This run uses the IHP SG13G2 PDK with a modified .lib file. The gates' delay, capacitance and power values were changed, so the results differ from those of the original IHP SG13G2. The other PDK files (.lef, .gds, wire RC) are unchanged.

### src/rtl/c7b_axi_pkg.sv
// Shared types and constants for the c7b AXI read-channel arbiter.
// The state encoding, AXI constants and default IDs live here so the top and picker agree.
package c7b_axi_pkg;

  typedef enum logic [1:0] {
    ST_IDLE = 2'd0,
    ST_AR   = 2'd1,
    ST_R    = 2'd2
  } rd_state_e;

  localparam logic [1:0] AXI_RESP_OKAY  = 2'b00;
  localparam logic [1:0] AXI_BURST_INCR = 2'b01;
  localparam logic [2:0] ARSIZE_BYTE    = 3'b000;
  localparam logic [2:0] ARSIZE_HALF    = 3'b001;
  localparam logic [2:0] ARSIZE_WORD    = 3'b010;
  localparam logic [3:0] DEF_IFU_ID     = 4'h0;
  localparam logic [3:0] DEF_LSU_ID     = 4'h1;

  // A returned beat is bad if the slave flagged it, it carries the wrong tag, or it is not the last beat.
  function automatic logic beat_err(input logic [1:0] resp, input logic [3:0] id,
                                    input logic [3:0] tag, input logic last);
    return (resp != AXI_RESP_OKAY) || (id != tag) || !last;
  endfunction

endpackage

### src/rtl/c7b_rd_arb_pick.sv
// Combinational winner select between fetch and load requesters.
// LSU wins by default; IFU wins when alone or once it has lost STARVE_MAX contested rounds in a row.
module c7b_rd_arb_pick
  import c7b_axi_pkg::*;
#(
  parameter int unsigned STARVE_MAX = 4
) (
  input  logic       ifu_valid,
  input  logic       lsu_valid,
  input  logic [3:0] starve_cnt,
  output logic       grant_ifu,
  output logic       grant_lsu,
  output logic       contested
);

  localparam logic [3:0] STARVE_MAX_C = 4'(STARVE_MAX);

  // Winner selection
  always_comb begin
    grant_ifu = 1'b0;
    grant_lsu = 1'b0;
    contested = ifu_valid && lsu_valid;
    if (ifu_valid && (!lsu_valid || (starve_cnt == STARVE_MAX_C))) begin
      grant_ifu = 1'b1;
    end else if (lsu_valid) begin
      grant_lsu = 1'b1;
    end else begin
      grant_ifu = 1'b0;
      grant_lsu = 1'b0;
    end
  end

endmodule

### src/rtl/c7b_axi_rd_arb.sv
// Shares the c7b core's single AXI read channel between IFU and LSU.
// One single-beat transaction at a time: accept, issue AR, collect R, return to the owner.
module c7b_axi_rd_arb
  import c7b_axi_pkg::*;
#(
  parameter int unsigned STARVE_MAX = 4,
  parameter logic [3:0]  IFU_ID     = DEF_IFU_ID,
  parameter logic [3:0]  LSU_ID     = DEF_LSU_ID
) (
  input  logic        clk,
  input  logic        reset,
  input  logic        ifu_req_valid,
  input  logic [31:0] ifu_req_addr,
  output logic        ifu_req_ready,
  output logic        ifu_ret_valid,
  output logic [31:0] ifu_ret_data,
  output logic        ifu_ret_err,
  input  logic        lsu_req_valid,
  input  logic [31:0] lsu_req_addr,
  input  logic [1:0]  lsu_req_size,
  output logic        lsu_req_ready,
  output logic        lsu_ret_valid,
  output logic [31:0] lsu_ret_data,
  output logic        lsu_ret_err,
  output logic        arvalid,
  input  logic        arready,
  output logic [31:0] araddr,
  output logic [3:0]  arid,
  output logic [2:0]  arsize,
  output logic [7:0]  arlen,
  output logic [1:0]  arburst,
  input  logic        rvalid,
  output logic        rready,
  input  logic [31:0] rdata,
  input  logic [3:0]  rid,
  input  logic [1:0]  rresp,
  input  logic        rlast
);

  localparam logic [3:0] STARVE_MAX_C = 4'(STARVE_MAX);

  rd_state_e  state_r;
  rd_state_e  state_nxt_s;
  logic [3:0] starve_cnt_r;
  logic       owner_ifu_r;
  logic       grant_ifu_s;
  logic       grant_lsu_s;
  logic       contested_s;
  logic       accept_s;
  logic       ar_hs_s;
  logic       r_hs_s;
  logic [3:0] owner_tag_s;

  c7b_rd_arb_pick #(.STARVE_MAX(STARVE_MAX)) u_pick (
    .ifu_valid  (ifu_req_valid),
    .lsu_valid  (lsu_req_valid),
    .starve_cnt (starve_cnt_r),
    .grant_ifu  (grant_ifu_s),
    .grant_lsu  (grant_lsu_s),
    .contested  (contested_s)
  );

  assign accept_s    = ifu_req_ready || lsu_req_ready;
  assign ar_hs_s     = arvalid && arready;
  assign r_hs_s      = rvalid && rready;
  assign owner_tag_s = owner_ifu_r ? IFU_ID : LSU_ID;
  assign arlen       = 8'h00;
  assign arburst     = AXI_BURST_INCR;

  // State register
  always_ff @(posedge clk) begin
    if (reset) state_r <= ST_IDLE;
    else       state_r <= state_nxt_s;
  end

  // Next-state logic
  always_comb begin
    state_nxt_s = state_r;
    case (state_r)
      ST_IDLE: if (accept_s) state_nxt_s = ST_AR;   else state_nxt_s = ST_IDLE;
      ST_AR:   if (ar_hs_s)  state_nxt_s = ST_R;    else state_nxt_s = ST_AR;
      ST_R:    if (r_hs_s)   state_nxt_s = ST_IDLE; else state_nxt_s = ST_R;
      default: state_nxt_s = ST_IDLE;
    endcase
  end

  // Output decode; ready is gated by reset so nothing is accepted while reset is held
  always_comb begin
    ifu_req_ready = 1'b0;
    lsu_req_ready = 1'b0;
    arvalid       = 1'b0;
    rready        = 1'b0;
    case (state_r)
      ST_IDLE: begin
        ifu_req_ready = grant_ifu_s && !reset;
        lsu_req_ready = grant_lsu_s && !reset;
      end
      ST_AR:   arvalid = 1'b1;
      ST_R:    rready  = 1'b1;
      default: begin
        ifu_req_ready = 1'b0;
        lsu_req_ready = 1'b0;
        arvalid       = 1'b0;
        rready        = 1'b0;
      end
    endcase
  end

  // Latch AR fields and owner at acceptance; held stable through the AR stall
  always_ff @(posedge clk) begin
    if (reset) begin
      araddr      <= 32'h0000_0000;
      arid        <= 4'h0;
      arsize      <= 3'b000;
      owner_ifu_r <= 1'b0;
    end else if (ifu_req_ready) begin
      araddr      <= ifu_req_addr;
      arid        <= IFU_ID;
      arsize      <= ARSIZE_WORD;
      owner_ifu_r <= 1'b1;
    end else if (lsu_req_ready) begin
      araddr      <= lsu_req_addr;
      arid        <= LSU_ID;
      arsize      <= {1'b0, lsu_req_size};
      owner_ifu_r <= 1'b0;
    end
  end

  // Starvation counter: counts LSU wins while IFU was also waiting
  always_ff @(posedge clk) begin
    if (reset) begin
      starve_cnt_r <= 4'd0;
    end else if (ifu_req_ready) begin
      starve_cnt_r <= 4'd0;
    end else if (lsu_req_ready) begin
      if (!contested_s)                      starve_cnt_r <= 4'd0;
      else if (starve_cnt_r != STARVE_MAX_C) starve_cnt_r <= starve_cnt_r + 4'd1;
    end
  end

  // Capture the R beat and pulse the owner's return one cycle later
  always_ff @(posedge clk) begin
    if (reset) begin
      ifu_ret_valid <= 1'b0;
      lsu_ret_valid <= 1'b0;
      ifu_ret_data  <= 32'h0000_0000;
      lsu_ret_data  <= 32'h0000_0000;
      ifu_ret_err   <= 1'b0;
      lsu_ret_err   <= 1'b0;
    end else begin
      ifu_ret_valid <= r_hs_s && owner_ifu_r;
      lsu_ret_valid <= r_hs_s && !owner_ifu_r;
      if (r_hs_s && owner_ifu_r) begin
        ifu_ret_data <= rdata;
        ifu_ret_err  <= beat_err(rresp, rid, owner_tag_s, rlast);
      end
      if (r_hs_s && !owner_ifu_r) begin
        lsu_ret_data <= rdata;
        lsu_ret_err  <= beat_err(rresp, rid, owner_tag_s, rlast);
      end
    end
  end

endmodule

### config.mk
export PLATFORM = ihp-sg13g2
export DESIGN_NAME = c7b_axi_rd_arb
export DESIGN_NICKNAME = d
export VERILOG_FILES = /design/src/rtl/c7b_axi_pkg.sv /design/src/rtl/c7b_rd_arb_pick.sv /design/src/rtl/c7b_axi_rd_arb.sv
export SDC_FILE = /design/constraint.sdc
export NUM_CORES = 1
export LEC_CHECK = 0
export ABC_CLOCK_PERIOD_IN_PS = 2100
export BUFFER_PORTS_ARGS = -buffer_cell sg13g2_buf_2
export CAP_MARGIN = 20
export CORE_AREA = 35 35 180 183
export DETAILED_ROUTE_END_ITERATION = 10
export DIE_AREA = 0 0 215 218
export GPL_TIMING_DRIVEN = 0
export LIB_FILES = /design/modified/sg13g2_stdcell_typ_1p20V_25C.lib
export PLACE_DENSITY = 0.78
export SYNTH_ARGS = -nofsm -noshare
export SYNTH_HDL_FRONTEND = slang
export SYNTH_SLANG_ARGS = --single-unit
### constraint.sdc
create_clock -name clk -period 2.1 [get_ports clk]
set_input_delay 0.21 -clock clk [delete_from_list [all_inputs] [get_ports clk]]
set_output_delay 0.21 -clock clk [all_outputs]
set_load 0.02 [all_outputs]
### ihp-sg13g2_excerpts/config.mk
# Excerpt of ihp-sg13g2/config.mk
# The design's config.mk overrides what is set with ?=.
export DONT_USE_CELLS += \
sg13g2_lgcp_1 \
sg13g2_sighold \
sg13g2_slgcp_1 \
sg13g2_dfrbp_2
export IO_PLACER_V ?= Metal2
export IO_PLACER_H ?= Metal3
export MIN_ROUTING_LAYER    ?= Metal2
export MAX_ROUTING_LAYER    ?= Metal5
### ihp-sg13g2_excerpts/tech.lef
# Excerpt of ihp-sg13g2/lef/sg13g2_tech.lef
LAYER Metal1
  TYPE ROUTING ;
  DIRECTION HORIZONTAL ;
  PITCH 0.42 ;
  WIDTH 0.16 ;
END Metal1
LAYER Metal2
  TYPE ROUTING ;
  DIRECTION VERTICAL ;
  PITCH 0.48 ;
  WIDTH 0.20 ;
END Metal2
LAYER Metal3
  TYPE ROUTING ;
  DIRECTION HORIZONTAL ;
  PITCH 0.42 ;
  WIDTH 0.20 ;
END Metal3
LAYER Metal4
  TYPE ROUTING ;
  DIRECTION VERTICAL ;
  PITCH 0.48 ;
  WIDTH 0.20 ;
END Metal4
LAYER Metal5
  TYPE ROUTING ;
  DIRECTION HORIZONTAL ;
  PITCH 0.42 ;
  WIDTH 0.20 ;
END Metal5
# Excerpt of ihp-sg13g2/lef/sg13g2_stdcell.lef
SITE CoreSite
  CLASS CORE ;
  SIZE 0.48 BY 3.78 ;
END CoreSite
### ihp-sg13g2_excerpts/setRC.tcl
# Excerpt of ihp-sg13g2/setRC.tcl
# kohm/um and pF/um, for estimates until the routed wires are extracted.
set_layer_rc -layer Metal2 -resistance 2.53519E-03 -capacitance 1.69121E-04
set_layer_rc -layer Metal3 -resistance 1.54329E-03 -capacitance 1.82832E-04
set_layer_rc -layer Metal4 -resistance 6.31424E-04 -capacitance 1.66454E-04
set_layer_rc -layer Metal5 -resistance 6.84051E-04 -capacitance 8.57431E-05
set_wire_rc -signal -resistance 2.07259E-03 -capacitance 1.73072E-04
set_wire_rc -clock -resistance 2.48603E-03 -capacitance 1.44812E-04
### ihp-sg13g2_excerpts/modified/cells.lib
/* Modified .lib (not the original IHP SG13G2 values) */
/* An excerpt, not the whole library; the values are the modified ones that the flow read. Cells:
   for some kinds of gate, the type with the most instances after synthesis of run 1. It also covers
   part of the worst setup path after synthesis of run 1. Delay tables are given for some arcs of
   that path, cut to the rows and columns near its slews and loads. Further tables are examples,
   with their first few index points only. Everything else is left out. */
/* /design/modified/sg13g2_stdcell_typ_1p20V_25C.lib (modified) */
library (sg13g2_stdcell_typ_1p20V_25C) {
  delay_model : table_lookup;
  capacitive_load_unit (1,pf);
  leakage_power_unit : "1pW";
  time_unit : "1ns";
  voltage_unit : "1V";
  nom_voltage : 1.2;
  power_lut_template (POWER_7x7ds1) {
    variable_1 : input_transition_time;
    variable_2 : total_output_net_capacitance;
  }
  lu_table_template (TIMING_DELAY_7x7ds1) {
    variable_1 : input_net_transition;
    variable_2 : total_output_net_capacitance;
  }
  power_lut_template (passive_POWER_7x1ds1) {
    variable_1 : input_transition_time;
  }
  cell (sg13g2_a21oi_1) {
    area : 9.072;
    cell_leakage_power : 82.4234;
    pin (Y) {
      direction : "output";
      function : "!((A1*A2)+B1)";
      max_capacitance : 0.3;
      timing () {
        related_pin : "A1";
        timing_sense : negative_unate;
        timing_type : combinational;
        cell_rise (TIMING_DELAY_7x7ds1) {
          index_1 ("0.0186, 0.0966");
          index_2 ("0.001, 0.0234, 0.039");
          values ( \
            "0.0304916, 0.116157, 0.174678", \
            "0.0472211, 0.137255, 0.196052" \
          );
        }
      }
      internal_power () {
        related_pin : "B1";
        rise_power (POWER_7x7ds1) {
          index_1 ("0.0186, 0.0966, 0.174");
          index_2 ("0.001, 0.0234");
          values ( \
            "0.00374813, 0.00449596", \
            "0.00364878, 0.00408002", \
            "0.00390616, 0.00395208" \
          );
        }
      }
    }
    pin (A1) {
      direction : "input";
      capacitance : 0.00316462;
      rise_capacitance : 0.00313522;
      fall_capacitance : 0.00319402;
    }
    pin (A2) {
      direction : "input";
      capacitance : 0.00320196;
      rise_capacitance : 0.00325061;
      fall_capacitance : 0.00315332;
    }
    pin (B1) {
      direction : "input";
      capacitance : 0.0030222;
      rise_capacitance : 0.00309624;
      fall_capacitance : 0.00294818;
    }
  }
  cell (sg13g2_and3_1) {
    area : 12.7008;
    cell_leakage_power : 111.463;
    pin (X) {
      direction : "output";
      function : "(A*B*C)";
      max_capacitance : 0.3;
      timing () {
        related_pin : "A";
        timing_sense : positive_unate;
        timing_type : combinational;
        cell_rise (TIMING_DELAY_7x7ds1) {
          index_1 ("0.0186, 0.0966, 0.174");
          index_2 ("0.001, 0.0234");
          values ( \
            "0.0845064, 0.155578", \
            "0.114398, 0.185949", \
            "0.136158, 0.209152" \
          );
        }
      }
    }
    pin (A) {
      direction : "input";
      capacitance : 0.00213;
      rise_capacitance : 0.00212402;
      fall_capacitance : 0.00213598;
    }
    pin (B) {
      direction : "input";
      capacitance : 0.0021121;
      rise_capacitance : 0.00214749;
      fall_capacitance : 0.00207672;
    }
    pin (C) {
      direction : "input";
      capacitance : 0.00211888;
      rise_capacitance : 0.00216435;
      fall_capacitance : 0.00207341;
    }
  }
  cell (sg13g2_buf_1) {
    area : 7.2576;
    cell_leakage_power : 130.174;
    pin (X) {
      direction : "output";
      function : "A";
      max_capacitance : 0.3;
    }
    pin (A) {
      direction : "input";
      capacitance : 0.00196915;
      rise_capacitance : 0.00199468;
      fall_capacitance : 0.00194362;
    }
  }
  cell (sg13g2_buf_16) {
    area : 45.36;
    pin (X) {
      direction : "output";
      function : "A";
      max_capacitance : 4.8;
      timing () {
        related_pin : "A";
        timing_sense : positive_unate;
        timing_type : combinational;
        cell_fall (TIMING_DELAY_7x7ds1) {
          index_1 ("0.0186, 0.0966");
          index_2 ("0.001, 0.3744, 0.624");
          values ( \
            "0.0725913, 0.148994, 0.190109", \
            "0.115181, 0.193071, 0.234085" \
          );
        }
      }
    }
    pin (A) {
      direction : "input";
      capacitance : 0.0148334;
      rise_capacitance : 0.0150821;
      fall_capacitance : 0.0145847;
    }
  }
  cell (sg13g2_buf_8) {
    area : 23.5872;
    pin (X) {
      direction : "output";
      function : "A";
      max_capacitance : 2.4;
      timing () {
        related_pin : "A";
        timing_sense : positive_unate;
        timing_type : combinational;
        cell_fall (TIMING_DELAY_7x7ds1) {
          index_1 ("0.0186, 0.0966, 0.174");
          index_2 ("0.001, 0.1872");
          values ( \
            "0.0724969, 0.147872", \
            "0.115228, 0.191994", \
            "0.143678, 0.222932" \
          );
        }
      }
    }
    pin (A) {
      direction : "input";
      capacitance : 0.00745223;
      rise_capacitance : 0.0075767;
      fall_capacitance : 0.00732777;
    }
  }
  cell (sg13g2_dfrbpq_1) {
    area : 48.9888;
    cell_leakage_power : 311.415;
    pin (Q) {
      direction : "output";
      function : "IQ";
      max_capacitance : 0.3;
      timing () {
        related_pin : "CLK";
        timing_sense : non_unate;
        timing_type : rising_edge;
        cell_rise (TIMING_DELAY_7x7ds1) {
          index_1 ("0.0186, 0.0966, 0.174");
          index_2 ("0.001, 0.0234");
          values ( \
            "0.118797, 0.168383", \
            "0.147351, 0.197374", \
            "0.16686, 0.21679" \
          );
        }
      }
    }
    pin (CLK) {
      direction : "input";
      capacitance : 0.0025758;
      rise_capacitance : 0.0027615;
      fall_capacitance : 0.00235916;
      internal_power () {
        rise_power (passive_POWER_7x1ds1) {
          index_1 ("0.0186, 0.0966, 0.174");
          values ( \
            "0.0129248, 0.0124728, 0.0125037" \
          );
        }
      }
    }
    pin (D) {
      direction : "input";
      capacitance : 0.00132025;
      rise_capacitance : 0.00131086;
      fall_capacitance : 0.00132964;
    }
    pin (RESET_B) {
      direction : "input";
      capacitance : 0.00473059;
      rise_capacitance : 0.00473983;
      fall_capacitance : 0.00472289;
    }
    ff (IQ,IQN) {
      clear : "RESET_B'";
      clocked_on : "CLK";
      next_state : "D";
    }
  }
  cell (sg13g2_inv_1) {
    area : 5.4432;
    cell_leakage_power : 52.2927;
    pin (Y) {
      direction : "output";
      function : "!(A)";
      max_capacitance : 0.3;
    }
    pin (A) {
      direction : "input";
      capacitance : 0.0030395;
      rise_capacitance : 0.00309435;
      fall_capacitance : 0.00298465;
    }
  }
  cell (sg13g2_inv_16) {
    area : 34.4736;
    pin (Y) {
      direction : "output";
      function : "!(A)";
      max_capacitance : 4.8;
      timing () {
        related_pin : "A";
        timing_sense : negative_unate;
        timing_type : combinational;
        cell_rise (TIMING_DELAY_7x7ds1) {
          index_1 ("0.0186, 0.0966, 0.174");
          index_2 ("0.001, 0.3744");
          values ( \
            "0.0203435, 0.0945863", \
            "0.0357184, 0.1397", \
            "0.0431712, 0.175576" \
          );
        }
      }
    }
    pin (A) {
      direction : "input";
      capacitance : 0.046153;
      rise_capacitance : 0.0469734;
      fall_capacitance : 0.0453326;
    }
  }
  cell (sg13g2_nand2_1) {
    area : 7.2576;
    cell_leakage_power : 82.8705;
    pin (Y) {
      direction : "output";
      function : "!(A*B)";
      max_capacitance : 0.3;
      internal_power () {
        related_pin : "B";
        rise_power (POWER_7x7ds1) {
          index_1 ("0.0186, 0.0966");
          index_2 ("0.001, 0.0234, 0.039");
          values ( \
            "0.00322249, 0.00346623, 0.00342545", \
            "0.00297048, 0.00324134, 0.00324993" \
          );
        }
      }
    }
    pin (A) {
      direction : "input";
      capacitance : 0.00236646;
      rise_capacitance : 0.00240066;
      fall_capacitance : 0.00233226;
    }
    pin (B) {
      direction : "input";
      capacitance : 0.00244206;
      rise_capacitance : 0.00253874;
      fall_capacitance : 0.00234536;
    }
  }
  cell (sg13g2_nand2_2) {
    area : 10.8864;
    pin (Y) {
      direction : "output";
      function : "!(A*B)";
      max_capacitance : 0.6;
      timing () {
        related_pin : "B";
        timing_sense : negative_unate;
        timing_type : combinational;
        cell_fall (TIMING_DELAY_7x7ds1) {
          index_1 ("0.0186, 0.0966");
          index_2 ("0.001, 0.0468, 0.078");
          values ( \
            "0.0315274, 0.125194, 0.187696", \
            "0.0539142, 0.159944, 0.223119" \
          );
        }
      }
    }
    pin (A) {
      direction : "input";
      capacitance : 0.00458513;
      rise_capacitance : 0.00466106;
      fall_capacitance : 0.0045092;
    }
    pin (B) {
      direction : "input";
      capacitance : 0.00468477;
      rise_capacitance : 0.00488089;
      fall_capacitance : 0.00448864;
    }
  }
  cell (sg13g2_nand2b_2) {
    area : 14.5152;
    pin (Y) {
      direction : "output";
      function : "!(!A_N*B)";
      max_capacitance : 0.6;
      timing () {
        related_pin : "A_N";
        timing_sense : positive_unate;
        timing_type : combinational;
        cell_fall (TIMING_DELAY_7x7ds1) {
          index_1 ("0.0186, 0.0966, 0.174");
          index_2 ("0.001, 0.0468");
          values ( \
            "0.0791608, 0.176939", \
            "0.115044, 0.213033", \
            "0.139627, 0.238822" \
          );
        }
      }
    }
    pin (A_N) {
      direction : "input";
      capacitance : 0.00180374;
      rise_capacitance : 0.00183031;
      fall_capacitance : 0.00177717;
    }
    pin (B) {
      direction : "input";
      capacitance : 0.00460484;
      rise_capacitance : 0.00468087;
      fall_capacitance : 0.00452881;
    }
  }
  cell (sg13g2_nor2_1) {
    area : 7.2576;
    cell_leakage_power : 58.8757;
    pin (Y) {
      direction : "output";
      function : "!(A+B)";
      max_capacitance : 0.3;
    }
    pin (A) {
      direction : "input";
      capacitance : 0.00301027;
      rise_capacitance : 0.00298206;
      fall_capacitance : 0.00303849;
    }
    pin (B) {
      direction : "input";
      capacitance : 0.00288987;
      rise_capacitance : 0.00296284;
      fall_capacitance : 0.00281689;
    }
  }
  cell (sg13g2_nor3_2) {
    area : 16.3296;
    pin (Y) {
      direction : "output";
      function : "!(A+B+C)";
      max_capacitance : 0.6;
      timing () {
        related_pin : "B";
        timing_sense : negative_unate;
        timing_type : combinational;
        cell_rise (TIMING_DELAY_7x7ds1) {
          index_1 ("0.0186, 0.0966");
          index_2 ("0.001, 0.0468, 0.078");
          values ( \
            "0.0536989, 0.223598, 0.337515", \
            "0.0740722, 0.247745, 0.362112" \
          );
        }
      }
    }
    pin (A) {
      direction : "input";
      capacitance : 0.00570209;
      rise_capacitance : 0.00563697;
      fall_capacitance : 0.00576722;
    }
    pin (B) {
      direction : "input";
      capacitance : 0.00569428;
      rise_capacitance : 0.00569265;
      fall_capacitance : 0.00569591;
    }
    pin (C) {
      direction : "input";
      capacitance : 0.00551613;
      rise_capacitance : 0.00568572;
      fall_capacitance : 0.00534653;
    }
  }
  cell (sg13g2_o21ai_1) {
    area : 9.072;
    cell_leakage_power : 77.2504;
    pin (Y) {
      direction : "output";
      function : "!((A1+A2)*B1)";
      max_capacitance : 0.3;
      timing () {
        related_pin : "A1";
        timing_sense : negative_unate;
        timing_type : combinational;
        cell_rise (TIMING_DELAY_7x7ds1) {
          index_1 ("0.0186, 0.0966, 0.174");
          index_2 ("0.001, 0.0234, 0.039");
          values ( \
            "0.0427786, 0.143121, 0.21183", \
            "0.0610229, 0.16386, 0.23275", \
            "0.0728858, 0.18161, 0.250751" \
          );
        }
      }
    }
    pin (A1) {
      direction : "input";
      capacitance : 0.0028321;
      rise_capacitance : 0.00290991;
      fall_capacitance : 0.00275429;
    }
    pin (A2) {
      direction : "input";
      capacitance : 0.0028061;
      rise_capacitance : 0.00296313;
      fall_capacitance : 0.00264907;
    }
    pin (B1) {
      direction : "input";
      capacitance : 0.00269609;
      rise_capacitance : 0.00277168;
      fall_capacitance : 0.0026205;
    }
  }
  cell (sg13g2_or3_1) {
    area : 12.7008;
    cell_leakage_power : 157.281;
    pin (X) {
      direction : "output";
      function : "(A+B+C)";
      max_capacitance : 0.3;
      timing () {
        related_pin : "A";
        timing_sense : positive_unate;
        timing_type : combinational;
        cell_rise (TIMING_DELAY_7x7ds1) {
          index_1 ("0.0186, 0.0966, 0.174");
          index_2 ("0.001, 0.0234, 0.039");
          values ( \
            "0.0581008, 0.118977, 0.158316", \
            "0.0948978, 0.156129, 0.195432", \
            "0.119915, 0.182129, 0.221398" \
          );
        }
      }
    }
    pin (A) {
      direction : "input";
      capacitance : 0.00280177;
      rise_capacitance : 0.00281319;
      fall_capacitance : 0.00279035;
    }
    pin (B) {
      direction : "input";
      capacitance : 0.00272984;
      rise_capacitance : 0.00276953;
      fall_capacitance : 0.00269015;
    }
    pin (C) {
      direction : "input";
      capacitance : 0.00259533;
      rise_capacitance : 0.00269934;
      fall_capacitance : 0.00249132;
    }
  }
  cell (sg13g2_tiehi) {
    area : 7.2576;
    cell_leakage_power : 51.6788;
    pin (L_HI) {
      direction : "output";
      function : "1";
    }
  }
  cell (sg13g2_xor2_1) {
    area : 14.5152;
    cell_leakage_power : 179.272;
    pin (X) {
      direction : "output";
      function : "(A^B)";
      max_capacitance : 0.3;
      timing () {
        related_pin : "A";
        timing_sense : non_unate;
        timing_type : combinational;
        cell_rise (TIMING_DELAY_7x7ds1) {
          index_1 ("0.0186, 0.0966, 0.174");
          index_2 ("0.001, 0.0234");
          values ( \
            "0.0593135, 0.192574", \
            "0.088213, 0.226005", \
            "0.105899, 0.254146" \
          );
        }
      }
    }
    pin (A) {
      direction : "input";
      capacitance : 0.00603253;
      rise_capacitance : 0.00610433;
      fall_capacitance : 0.00596072;
    }
    pin (B) {
      direction : "input";
      capacitance : 0.00539239;
      rise_capacitance : 0.00547761;
      fall_capacitance : 0.00530717;
    }
  }
}
Results with the modified .lib:
* Yosys cells after proc, flatten, opt, wreduce, memory -nomap -nowiden
Cells that the tools add are included. W data, S select, Z words.
Storage, ports and cells: RAM bits 0, ROM bits 0, output and inout bits 121, word-level logic and storage cells 61, register bits after elaboration 110, latch bits 0, bits of input ports 111, memories kept 0
Cells by class: eq/ne operators 6, shift-type cells 0, divide/modulo/power cells 0, reductions and logical operators 21, multipliers 0, mux-type cells 20, $lt $le $gt $ge 0, bitwise gates (word level) 0, add/subtract/negate cells 1
Operators by type and width (count):
- $mux W32 | 2
- $mux W1 | 11
- $logic_and A1 B1 Y1 | 8
- $mux W2 | 4
- $mux W4 | 2
- $pmux W2 S3 | 1
- $add A4 B1 Y4 const B | 1
- $eq A4 B3 Y1 const B | 1
- $logic_not A1 Y1 | 4
- $logic_or A1 B1 Y1 | 4
- $ne A4 B1 Y1 | 1
- $ne A4 B3 Y1 const B | 1
- $reduce_bool A2 Y1 | 2
- $eq A2 B1 Y1 const B | 1
- $eq A2 B2 Y1 const B | 1
- $logic_not A2 Y1 | 1
- $ne A2 B1 Y1 const B | 1
- $reduce_and A2 Y1 | 1
- $reduce_or A2 Y1 | 1

* Logic depth before layout (Yosys ltp)
Gate-level depths: netlist of run 1.
word-level depth 9, gate-level depth with buffers 9, mapped depth without buffers 5

* Hierarchy
A second synthesis of run 1 with hierarchy kept.
Unflattened totals: cells, all modules 573, area total of the unflattened synthesis 9632.5 sq um
By module, submodules not included:
- c7b_axi_rd_arb | seq. area each 5388.8 sq um, instances 1, area an instance 9563.6 sq um, cells each 565
- c7b_rd_arb_pick | seq. area each 0.0 sq um, instances 1, area an instance 68.9 sq um, cells each 8

* Least setup slack after synthesis of run 1
OpenSTA, ideal clock, no wires.
kind input to output, from input reset, to output ifu_req_ready, required time 1.890 ns, path buffers 4, cell stages on the path 8, data arrival time 0.843 ns, setup slack 1.047 ns, cell sequence buf_8 > nor3_2 > buf_8 > nand2_2 > nand2b_2 > buf_16 > inv_16 > buf_8
Between the ends: longest elaborated chain between the ends 3
Ends and longest elaborated chain:
- start: declaration | line c7b_axi_rd_arb.sv:11 | input logic reset,
- $logic_not A1 Y1 | line c7b_axi_rd_arb.sv:95 | ifu_req_ready = grant_ifu_s && !reset;
- $logic_and A1 B1 Y1 | line c7b_axi_rd_arb.sv:95
- $mux W1 | line c7b_axi_rd_arb.sv:93 | case (state_r)
- end: declaration | line c7b_axi_rd_arb.sv:14 | output logic ifu_req_ready,
Every way passes these cells.

* Worst setup path after layout of run 1
from register state_r[1], to output ifu_req_ready
Between the ends: longest elaborated chain between the ends 2
Ends and longest elaborated chain:
- start: declaration | line c7b_axi_rd_arb.sv:42 | rd_state_e state_r;
- start signal: assignment | line c7b_axi_rd_arb.sv:73 | else state_r <= state_nxt_s;
- $logic_not A2 Y1 | line c7b_axi_rd_arb.sv:93
- $mux W1 | line c7b_axi_rd_arb.sv:93
Every way passes these cells.

* The excerpt's cells in the synthesized netlist of run 1
Cells by type:
- nand2_1 | count 130, area of all instances 943.5 sq um
- dfrbpq_1 | count 110, area of all instances 5388.8 sq um
- a21oi_1 | count 74, area of all instances 671.3 sq um
- buf_1 | count 28, area of all instances 203.2 sq um
- nor2_1 | count 26, area of all instances 188.7 sq um
- inv_1 | count 21, area of all instances 114.3 sq um
- o21ai_1 | count 19, area of all instances 172.4 sq um
- buf_8 | count 13, area of all instances 306.6 sq um
- and3_1 | count 3, area of all instances 38.1 sq um
- buf_16 | count 2, area of all instances 90.7 sq um
- nand2_2 | count 2, area of all instances 21.8 sq um
- inv_16 | count 1, area of all instances 34.5 sq um
- nor3_2 | count 1, area of all instances 16.3 sq um
- nand2b_2 | count 1, area of all instances 14.5 sq um
- xor2_1 | count 1, area of all instances 14.5 sq um
- or3_1 | count 1, area of all instances 12.7 sq um
- tiehi | count 1, area of all instances 7.3 sq um
- types not in the excerpt (16) | count 139, area of all instances 1594.9 sq um
- total | count 573, area of all instances 9834.0 sq um

* Slew, load and delay along the worst setup path after synthesis of run 1
OpenSTA, ideal clock, no wires.
Launch: kind input to output, arrival at the input port 0.2100 ns
Arcs:
- buf_8 | timing arc A to X, edges fall to fall, input slew 0.0000 ns, fanout 8, output load 0.0208 pF, cell delay 0.0703 ns, arrival at the output 0.2803 ns
- nor3_2 | timing arc B to Y, edges fall to rise, input slew 0.0262 ns, fanout 1, output load 0.0076 pF, cell delay 0.0801 ns, arrival at the output 0.3604 ns
- buf_8 | timing arc A to X, edges rise to rise, input slew 0.0713 ns, fanout 10, output load 0.0300 pF, cell delay 0.1068 ns, arrival at the output 0.4672 ns
- nand2_2 | timing arc B to Y, edges rise to fall, input slew 0.0353 ns, fanout 1, output load 0.0018 pF, cell delay 0.0380 ns, arrival at the output 0.5052 ns
- nand2b_2 | timing arc A_N to Y, edges fall to fall, input slew 0.0227 ns, fanout 1, output load 0.0146 pF, cell delay 0.1101 ns, arrival at the output 0.6153 ns
- buf_16 | timing arc A to X, edges fall to fall, input slew 0.0547 ns, fanout 8, output load 0.0788 pF, cell delay 0.1083 ns, arrival at the output 0.7236 ns
- inv_16 | timing arc A to Y, edges fall to rise, input slew 0.0364 ns, fanout 10, output load 0.0359 pF, cell delay 0.0314 ns, arrival at the output 0.7550 ns
- buf_8 | timing arc A to X, edges rise to rise, input slew 0.0229 ns, fanout 10, output load 0.0488 pF, cell delay 0.0882 ns, arrival at the output 0.8432 ns
End of the path: data arrival time 0.8432 ns, required time 1.8900 ns, setup slack 1.0468 ns

Results with the modified .lib:
==> summary.md, run 1 <==
| Metric | Value |
|---|---|
| Seq pwr share | `50.2%` |
| Starting density of the core | `between 40 and 50%` |
| Synth top area share | `a little over half` |
| Clock buffer count from CTS | `17` |
| Max cap viols | `0` |
| Flops & latches, synth | `110` |
| Commonest cells post-synth | `nand2_1, dfrbpq_1, a21oi_1` |
| Fmax | `roughly 500 MHz` |
| Syn avg cell area | `17.2 µm²` |
| Final Net Count | `~1100` |
| Main synth FF type | `dfrbpq_1` |
| Antenna-violating nets left | `0` |
| Sequential fraction of the synthesis area | `between 50% and 60%` |
| Number of H-tree levels | `4` |
| Synth top area cells | `dfrbpq_1, nand2_1, a21oi_1, a221oi_1, buf_8` |
| Vias/cell | `between 5 and 6` |
| CTS Root Cell | `buf_8` |
| Clk pin slew, worst setup/hold paths | `0.03 ns` |
| Fraction of layout cells with a size suffix above 1 | `between 20% and 30%` |
| Most numerous cell in the Yosys netlist | `nand2_1` |
| Switching power | `approximately 850 µW` |
| Startpoint types | `flip-flop` |
| Pint | `6.08 mW` |
| Antenna violations before repair | `0` |
| # clock sinks | `between 100 and 150` |
| Unrepaired setup endpoints after global routing | `false` |
| IO Pins | `232` |
| Tap cells | `0` |
| Final count of negative-setup-slack endpoints | `0` |
| Post-Syn Area | `0.00983 mm²` |
| Final WL | `roughly 29 mm` |
| Failing checks | `fanout limit` |
| TritonCTS clock tree | `done` |
| Worst r2r src | `state_r[1]` |
| Critical path data arrival time | `between 1.5 and 2 ns` |
| First-pass GRT wire length | `a little over 40 mm` |
| DRT iter0 DRCs | `~290` |
| Port-buffer cells | `around 220` |
| Clk Latency, worst-skew pair | `about 0.32 ns` |
| Maximum vdd drop | `approximately 5.2 mV` |
| Area growth from synthesis to layout | `39.5%` |
| Max-fanout violation count | `1` |
| Total GRT Usage | `8.00%` |
| Core area | `between 0.02 and 0.025 mm²` |
| Post-CTS setup buffer count | `0` |
| Clock Path Buffers | `2` |
| Slew Viols, Final | `0` |
| Synth area leader | `dfrbpq_1` |
| Fin. Hold Viols | `0` |
| Critical path class | `reg2out` |
| Via count | `5048` |
| Crit path to | `ifu_req_ready` |
| Die height | `about 220 µm` |
| Final Wtd Congestion | `around 0.6` |
| Worst reg2reg endpoint | `araddr[13]` |
| Worst Setup End Kind | `output port` |
| Remaining DRCs | `0` |
| Logic pwr share | `about a tenth` |
| Total grt overflow | `0` |
| Hold Buf Count CTS | `0` |
| Power share of the clock group | `between 40 and 50%` |
| Setup Skew | `roughly 0.0050 ns` |
| Critical-path maximum fanout | `8` |
| Hold path cells | `3` |
| Switch share | `12.2%` |
| DR WL/cell | `approximately 30 µm` |
| Vias in the first global route | `5210` |
| Outcome | `finished, violations left` |
| Row count | `38` |
| Worst reg-to-reg path cell count | `11` |
| Final HPWL DP | `24.6 mm` |
| Mapped Cells | `roughly 570` |
| Pleak | `476 nW` |
| Hold Crit Class | `in2reg` |
| ANT cells | `0` |
| Total die area | `roughly 0.047 mm²` |
| Yosys warning count | `1` |
| Period utilization | `just over 90%` |
| CP required | `roughly 1.9 ns` |
| R2r setup slk | `between 0.6 and 0.7 ns` |
| Worst-margin pin slew | `between 0.2 and 0.3 ns` |
| Pwr/cell area | `just over 500 mW/mm²` |
| Largest net degree at the start of global routing | `17` |
| Hold WS | `0.0415 ns` |
| Worst rel slew slack | `between 80% and 90%` |
| Setup_tns | `0 ns` |
| Synth cell types | `33` |
| Cts repair resizes | `0` |
| Fin crit period | `1.95 ns` |
| Die span in x | `~220 µm` |
| Crit path launch | `state_r[1]` |
| DR pass1 iterations | `4` |
per-layer routing:
| layer | track usage, % | vias up | routed length [µm] | part of all wire (%) |
|---|---|---|---|---|
| Metal5 | 0 | - | 0 | 0 |
| Metal4 | 0 | 0 | 496 | 1.7 |
| Metal3 | 12.9 | 92 | 12900 | 45 |
| Metal2 | 19.7 | 2277 | 15500 | 54 |
| Metal1 | - | 2679 | - | - |
layout make-up:
class	count	area (µm²)
clock buffers	17	749
plain buffers	65	876
repair buffers	255	2240
inverters	22	149
multi-input cells	374	3410
flip-flops and latches	110	5390
clock inverters	2	10.9
fillers	1096	7100
tie cells	124	900
critical path: stages, from the launching register on:
cell      delay [ns]
dfrbpq_1        0.14
buf_8           0.09
nor3_2          0.09
buf_8           0.10
buf_1           0.19
nand2_2         0.07
nand2b_2        0.13
buf_16          0.12
inv_16          0.03
buf_8           0.07
buf_1           0.19
buf_2           0.20
placed cells by master (no fill, tap or decap):
| cell type | synthesis | final |
|---|---|---|
| xor2_1 | 1 | 1 |
| a21o_1 | 2 | 2 |
| inv_16 | 1 | 1 |
| o21ai_1 | 19 | 19 |
| and3_1 | 3 | 3 |
| a21oi_1 | 74 | 74 |
| buf_2 | 8 | 223 |
| and2_1 | 3 | 3 |
| tielo | 1 | 13 |
| nor2_2 | 3 | 3 |
| nor2b_2 | 2 | 2 |
| nor3_1 | 25 | 25 |
| nand3_1 | 6 | 6 |
| nand3b_1 | 16 | 16 |
| nor4_1 | 1 | 1 |
| or3_1 | 1 | 1 |
| nand2b_1 | 19 | 19 |
| a221oi_1 | 32 | 32 |
| nand2_1 | 130 | 130 |
| nor2b_1 | 3 | 3 |
| buf_1 | 28 | 68 |
| nand4_1 | 3 | 3 |
| nand2b_2 | 1 | 1 |
| nand2_2 | 2 | 2 |
| or2_1 | 1 | 1 |
| buf_8 | 13 | 14 |
| nor2_1 | 26 | 26 |
| nor3_2 | 1 | 1 |
| tiehi | 1 | 111 |
| dfrbpq_1 | 110 | 110 |
| inv_1 | 21 | 23 |
| buf_16 | 2 | 18 |
| buf_4 | 14 | 14 |
worst min-delay path by stage:
stage                          startpoint               end
after global placement            arid[0]           arid[0]
after detailed placement          arid[0]           arid[0]
after global routing            rdata[29]  ifu_ret_data[29]
after floorplan           starve_cnt_r[3]   starve_cnt_r[3]
after CTS                       rdata[12]  ifu_ret_data[12]
final                     lsu_req_size[0]         arsize[0]
sequential cells by signal (all words and copies together) (netlist names):
name / cells
araddr: 32
ifu_ret_data: 32
lsu_ret_data: 32
starve_cnt_r: 4
arsize: 2
state_r: 2
arid: 1
ifu_ret_err: 1
ifu_ret_valid: 1
lsu_ret_err: 1
lsu_ret_valid: 1
owner_ifu_r: 1
power by group through the flow:
stage,combinational [mW],clock [mW],sequential (mW)
final,0.666,2.79,3.48
after global routing,0.713,2.89,3.48
after CTS,0.663,2.82,3.48
after detailed placement,0.662,0,3.51
after global placement,0.634,0,3.51
after floorplan,0.293,0,3.56
kinds of logic after synthesis:
logic type	synth area share, %
AND/OR/NAND/NOR	20.9
AO/OA/AOI/OAI	13.6
flip-flops	54.8
buffers and inverters	10.4
other	0.148
XOR/XNOR	0.148
metrics by stage:
stage	total power, mW	setup WS, ns	cells	util (%)	cell area [µm²]
2_1_floorplan	3.85	1.05	695	-	10700
3_3_place_gp	4.14	0.787	910	60.8	12700
4_1_cts	6.96	0.110	969	65.9	13700
6_report	6.93	0.149	969	65.9	13700
5_1_grt	7.08	0.0114	969	65.9	13700
3_5_place_dp	4.17	0.394	950	62.2	13000
Note: power is estimated with default switching activity, not from simulation.
==> run 2, diff against run 1 <==
- CTS_BUF_LIST: not set -> sg13g2_buf_4 sg13g2_buf_8
Results with the modified .lib:
==> run 2 against run 1 <==
The run still ends with fanout limit unresolved; routed wire length decreased by 0.46%; sequential cell count unchanged; clock power decreased by 42%; largest cell class unchanged.
==> summary.md, run 2 (synthesis results as in run 1) <==
| Metric | Value |
|---|---|
| Post-CTS setup buffer count | `0 (unchanged)` |
| Fin crit period | `1.89 ns (-0.0628 ns)` |
| Failing checks | `fanout limit` |
| Area growth from synthesis to layout | `36.0%` |
| Critical-path maximum fanout | `8 (unchanged)` |
| Critical path depth in cells | `11 (unchanged)` |
| Hold WS | `0.106 ns (+0.0641 ns)` |
| Die height | `218 µm (unchanged)` |
| Antenna-violating nets left | `0 (unchanged)` |
| Final WL | `28.8 mm (-0.46%)` |
| Global Route Metal2 Usage | `19.7% (about the same)` |
| Max cap viols | `0 (unchanged)` |
| First-pass GRT wire length | `40.6 mm (-0.32%)` |
| Clock buffer count from CTS | `17 (unchanged)` |
| DR WL/cell | `29.7 µm (-0.46%)` |
| Clock Path Buffers | `2 (unchanged)` |
| Critical path class | `reg2out` |
| Most frequent cells in the layout | `buf_2, nand2_1, tiehi, dfrbpq_1, a21oi_1` |
| Final count of negative-setup-slack endpoints | `0 (unchanged)` |
| # clock sinks | `110 (unchanged)` |
| Port-buffer cells | `215 (unchanged)` |
| Setup_tns | `0 ns (unchanged)` |
| Total GRT Usage | `7.98% (-0.014 points)` |
| Power share of the clock group | `28.3% (-12 points)` |
| Fraction of layout cells with a size suffix above 1 | `28.8% (unchanged)` |
| DRT iter0 DRCs | `307 (+6.2%)` |
| ANT cells | `0 (unchanged)` |
| Hold Crit Class | `in2reg` |
| IO Pins | `232 (unchanged)` |
| Antenna violations before repair | `0 (unchanged)` |
| Tap cells | `0 (unchanged)` |
| Worst Setup End Kind | `output port` |
| Hold path cells | `3 (unchanged)` |
| Row count | `38 (unchanged)` |
| Gr busiest metal | `Metal2` |
| Worst rel slew slack | `90.5% (+0.54 points)` |
| Via count | `5018 (-0.59%)` |
| Fin. Hold Viols | `0 (unchanged)` |
| Slowest CP cell | `buf_1` |
| Critical path data arrival time | `1.68 ns (-0.06 ns)` |
| Vias/cell | `5.18 (-0.59%)` |
| Startpoint types | `flip-flop` |
| Final Wtd Congestion | `0.593 (unchanged)` |
| Grt Metal3 use | `12.9% (-0.045 points)` |
| Largest stage delay on the critical path | `0.19 ns (about the same)` |
| Hold Buf Count CTS | `0 (unchanged)` |
| Switching power | `768 µW (-9.5%)` |
| Seq pwr share | `60.2% (+10 points)` |
| Switch share | `13.3% (+1.1 points)` |
| TritonCTS clock tree | `done` |
| Cts repair resizes | `0 (unchanged)` |
| Final Net Count | `1080 (unchanged)` |
| Die span in x | `215 µm (unchanged)` |
| Worst reg-to-reg path cell count | `11 (unchanged)` |
| Period utilization | `89.9% (-3.0 points)` |
| Pwr/cell area | `431 mW/mm² (-15%)` |
| Clk pin slew, worst setup/hold paths | `0.04 ns (about the same)` |
| Clk Latency, worst-skew pair | `0.26 ns (-0.06 ns)` |
| Pleak | `483 nW (+1.4%)` |
| CTS Root Cell | `buf_8` |
| Total grt overflow | `0 (unchanged)` |
| Pint | `5.00 mW (-18%)` |
| Total die area | `0.0469 mm² (unchanged)` |
| Unrepaired setup endpoints after global routing | `false` |
| Worst path bufs/invs | `8 (unchanged)` |
| Number of H-tree levels | `4 (unchanged)` |
| Worst path top cell family by delay | `buffers and inverters` |
| Most common cell after layout, fill and taps aside | `buf_2` |
| Most common cell on crit path | `buf_8` |
| Fmax | `529 MHz (+3.3%)` |
| Number of cells after detailed placement | `950 (unchanged)` |
| Maximum vdd drop | `4.64 mV (-12%)` |
| Layout Cells excl Fill | `969 (unchanged)` |
| Slew Viols, Final | `0 (unchanged)` |
| Remaining DRCs | `0 (unchanged)` |
| Worst-margin pin slew | `0.238 ns (-0.0137 ns)` |
| Biggest registers after layout | `araddr (32), ifu_ret_data (32), lsu_ret_data (32)` |
| CP cell instances | `buf_8 > nor3_2 > buf_8 > buf_1 > nand2_2 > nand2b_2 > buf_16 > inv_16 > buf_8 > buf_1 > buf_2` |
| Final HPWL DP | `24.6 mm (unchanged)` |
| Max-fanout violation count | `1 (unchanged)` |
| Setup Skew | `0.00469 ns (-0.000344 ns)` |
| Metal4 capacity usage during global routing | `0% (unchanged)` |
| Vias in the first global route | `5195 (-0.29%)` |
| Largest net degree at the start of global routing | `17 (unchanged)` |
| Outcome | `finished, violations left` |
| Logic pwr share | `11.5% (+1.9 points)` |
| Starting density of the core | `47.2% (unchanged)` |
| DR pass1 iterations | `5 (+1)` |
| CP required | `1.89 ns (about the same)` |
| Core area | `0.0208 mm² (unchanged)` |
==> run 2: cell count changes in the layout (fill, tap and decap cells not counted) <==
cell / delta
buf_16: -16
buf_8: +16
==> run 2: power groups by stage <==
stage	Sequential (mW)	Clock, mW	Combinational (mW)
after detailed placement	3.51	0	0.662
after floorplan	3.56	0	0.293
after CTS	3.47	1.65	0.663
after global routing	3.48	1.72	0.713
final	3.47	1.63	0.664
after global placement	3.51	0	0.634
==> run 2: tightest hold or removal path, delay by kind of cell <==
family,cells,cell delay [ns]
AOI/OAI and AO/OA,1,0.03
buffers and inverters,1,0.07
and+or+nand+nor,1,0.03
==> run 2: area by class of cell <==
class / instances / area (µm²)
inverters: 22 / 149
plain buffers: 65 / 876
clock inverters: 2 / 10.9
flip-flops and latches: 110 / 5390
repair buffers: 255 / 2240
clock buffers: 17 / 401
fillers: 1125 / 7450
multi-input cells: 374 / 3410
tie cells: 124 / 900
==> run 2: path summary, 6_finish.rpt <==
kind                            startpoint          endpoint  slack [ns]
worst max-delay path            state_r[1]     ifu_req_ready        0.21
worst min-delay path             rdata[25]  ifu_ret_data[25]        0.11
worst max register to register  state_r[1]        araddr[13]        0.68
worst min register to register     arid[0]           arid[0]        0.21
==> run 2: routing by layer <==
layer / share of wire [%] / wire length [µm]
Metal3: 45 / 12800
Metal2: 54 / 15400
Metal5: 0.090 / 26
Metal4: 1.8 / 511
==> run 2: through the flow <==
step | setup slack [ns] | power (mW) | util [%] | cell area (µm²)
final | 0.211 | 5.77 | 64.2 | 13400
after detailed placement | 0.394 | 4.17 | 62.2 | 13000
after global placement | 0.787 | 4.14 | 60.8 | 12700
after global routing | 0.0689 | 5.91 | 64.2 | 13400
after floorplan | 1.05 | 3.85 | - | 10700
after CTS | 0.171 | 5.79 | 64.2 | 13400
==> run 3, diff against run 2 <==
- BUFFER_PORTS_ARGS: -buffer_cell sg13g2_buf_2 -> -buffer_cell sg13g2_buf_1
- CORE_AREA: 35 35 180 183 -> 18 18 163 166
- DIE_AREA: 0 0 215 218 -> 0 0 181 184
- MAX_ROUTING_LAYER: not set -> Metal4
Results with the modified .lib:
==> run 3 against run 2 <==
The run still ends with fanout limit unresolved; setup slack got worse by 0.041 ns; clock power is essentially flat; core utilization shrank 1.7 points; sequential cell count did not move; combinational power down 13%; maximum frequency shrank 2.1%; non-clock buffer count did not move; final area fell by 2.9%; sequential share of layout area increased by 1.2 points; critical endpoint unchanged.
==> summary.md, run 3 (synthesis results as in run 1) <==
| Metric | Value |
|---|---|
| Outcome | `finished, violations left` |
| Failing checks | `fanout limit` |
| Number of cells after detailed placement | `950 (unchanged)` |
| Maximum vdd drop | `20.8 mV (+350%)` |
| DR WL/cell | `25.1 µm (-16%)` |
| Worst Setup End Kind | `output port` |
| Metal4 capacity usage during global routing | `0% (unchanged)` |
| Area growth from synthesis to layout | `32.0%` |
| Clock buffer count from CTS | `17 (unchanged)` |
| Critical path class | `reg2out` |
| Setup Skew | `0.00375 ns (-0.000939 ns)` |
| Hold Crit Class | `in2reg` |
| Clock Path Buffers | `2 (unchanged)` |
| Unrepaired setup endpoints after global routing | `false` |
| Starting density of the core | `47.4% (+0.16 points)` |
| # clock sinks | `110 (unchanged)` |
| Global Route Metal2 Usage | `25.4% (+5.7 points)` |
| Final Wtd Congestion | `0.711 (+20%)` |
| Fin. Hold Viols | `0 (unchanged)` |
| Slowest CP cell | `buf_1` |
| Worst path bufs/invs | `8 (unchanged)` |
| ANT cells | `0 (unchanged)` |
| Fin crit period | `1.93 ns (+0.0414 ns)` |
| Antenna-violating nets left | `0 (unchanged)` |
| Post-CTS setup buffer count | `0 (unchanged)` |
| Critical-path maximum fanout | `8 (unchanged)` |
| Via count | `4945 (-1.5%)` |
| Remaining DRCs | `0 (unchanged)` |
| Core area | `0.0208 mm² (-0.33%)` |
| Most common cell after layout, fill and taps aside | `buf_1` |
| Die span in x | `181 µm (-16%)` |
| Antenna violations before repair | `0 (unchanged)` |
| CTS Root Cell | `buf_8` |
| Largest net degree at the start of global routing | `17 (unchanged)` |
| Final Net Count | `1080 (unchanged)` |
| Setup_tns | `0 ns (unchanged)` |
| Row count | `38 (unchanged)` |
| Tap cells | `0 (unchanged)` |
| DRT iter0 DRCs | `243 (-21%)` |
| Vias/cell | `5.10 (-1.5%)` |
| Period utilization | `91.9% (+2.0 points)` |
| Final count of negative-setup-slack endpoints | `0 (unchanged)` |
| Worst rel slew slack | `90.4% (-0.10 points)` |
| Gr busiest metal | `Metal2` |
| Vias in the first global route | `5212 (+0.33%)` |
| Critical path depth in cells | `11 (unchanged)` |
| Fraction of layout cells with a size suffix above 1 | `6.60% (-22 points)` |
| Clk Latency, worst-skew pair | `0.26 ns (about the same)` |
| Largest stage delay on the critical path | `0.22 ns (+0.03 ns)` |
| Pleak | `483 nW (about the same)` |
| Pwr/cell area | `436 mW/mm² (+0.99%)` |
| Total GRT Usage | `13.6% (+5.6 points)` |
| Fmax | `518 MHz (-2.1%)` |
| IO Pins | `232 (unchanged)` |
| Biggest registers after layout | `araddr (32), ifu_ret_data (32), lsu_ret_data (32)` |
| Clk pin slew, worst setup/hold paths | `0.04 ns (about the same)` |
| Max cap viols | `0 (unchanged)` |
| Most frequent cells in the layout | `buf_1, nand2_1, tiehi, dfrbpq_1, a21oi_1` |
| Max-fanout violation count | `1 (unchanged)` |
| Critical path data arrival time | `1.72 ns (+0.04 ns)` |
| First-pass GRT wire length | `36.7 mm (-9.4%)` |
| Layout Cells excl Fill | `969 (unchanged)` |
| Die height | `184 µm (-16%)` |
| Grt Metal3 use | `14.9% (+2.0 points)` |
| Hold path cells | `3 (unchanged)` |
| Startpoint types | `flip-flop` |
| TritonCTS clock tree | `done` |
| Hold Buf Count CTS | `0 (unchanged)` |
| Port-buffer cells | `215 (unchanged)` |
| Cts repair resizes | `0 (unchanged)` |
| Worst path top cell family by delay | `buffers and inverters` |
| Final WL | `24.3 mm (-16%)` |
| CP cell instances | `buf_8 > nor3_2 > buf_8 > buf_1 > nand2_2 > nand2b_2 > buf_16 > inv_16 > buf_1 > buf_8 > buf_1` |
| DR pass1 iterations | `4 (-1)` |
| Total grt overflow | `0 (unchanged)` |
| Hold WS | `0.104 ns (-0.00202 ns)` |
| Final HPWL DP | `20.6 mm (-16%)` |
| Worst-margin pin slew | `0.240 ns (+0.00253 ns)` |
| Slew Viols, Final | `0 (unchanged)` |
| CP required | `1.89 ns (about the same)` |
| Number of H-tree levels | `4 (unchanged)` |
| Total die area | `0.0333 mm² (-29%)` |
| Worst reg-to-reg path cell count | `12 (+1)` |
| Total Power | `5.66 mW (-2.0%)` |
==> run 3: cell types whose count changed in the layout (fill, tap and decap cells not counted) <==
cell / change
buf_2: -215
buf_1: +215
==> run 3: power by group <==
group          switching [mW]  internal (mW)
combinational           0.258          0.320
clock                   0.446           1.16
sequential             0.0281           3.45
total                   0.732           4.92
==> run 3: worst paths after layout <==
kind,startpoint,slack (ns),end
setup / recovery,state_r[1],0.17,ifu_req_ready
hold / removal,rdata[24],0.10,ifu_ret_data[24]
setup reg to reg,state_r[1],0.39,araddr[14]
hold reg to reg,arid[0],0.21,arid[0]
==> run 3: stage by stage <==
step,cell area (µm²),utilization (%),setup WS [ns]
final,13000,62.6,0.170
after global routing,13000,62.6,0.0439
after CTS,13000,62.6,0.149
after detailed placement,12600,60.6,0.316
after global placement,12300,59.2,0.802
after floorplan,10700,-,1.05
==> run 3: cell type report <==
class / instances / area [µm²]
fillers: 1140 / 7770
flip-flops and latches: 110 / 5390
multi-input cells: 374 / 3410
repair buffers: 255 / 1850
tie cells: 124 / 900
plain buffers: 65 / 876
clock buffers: 17 / 401
inverters: 22 / 149
clock inverters: 2 / 10.9
==> run 3: tightest hold or removal path: stages <==
cell	delay, ns
buf_1	0.06
nand2_1	0.03
a21oi_1	0.03
==> run 3: per-layer routing <==
metal	share of wire [%]	routed length (µm)
Metal5	0	0
Metal3	43	10400
Metal2	55	13400
Metal4	2.0	476
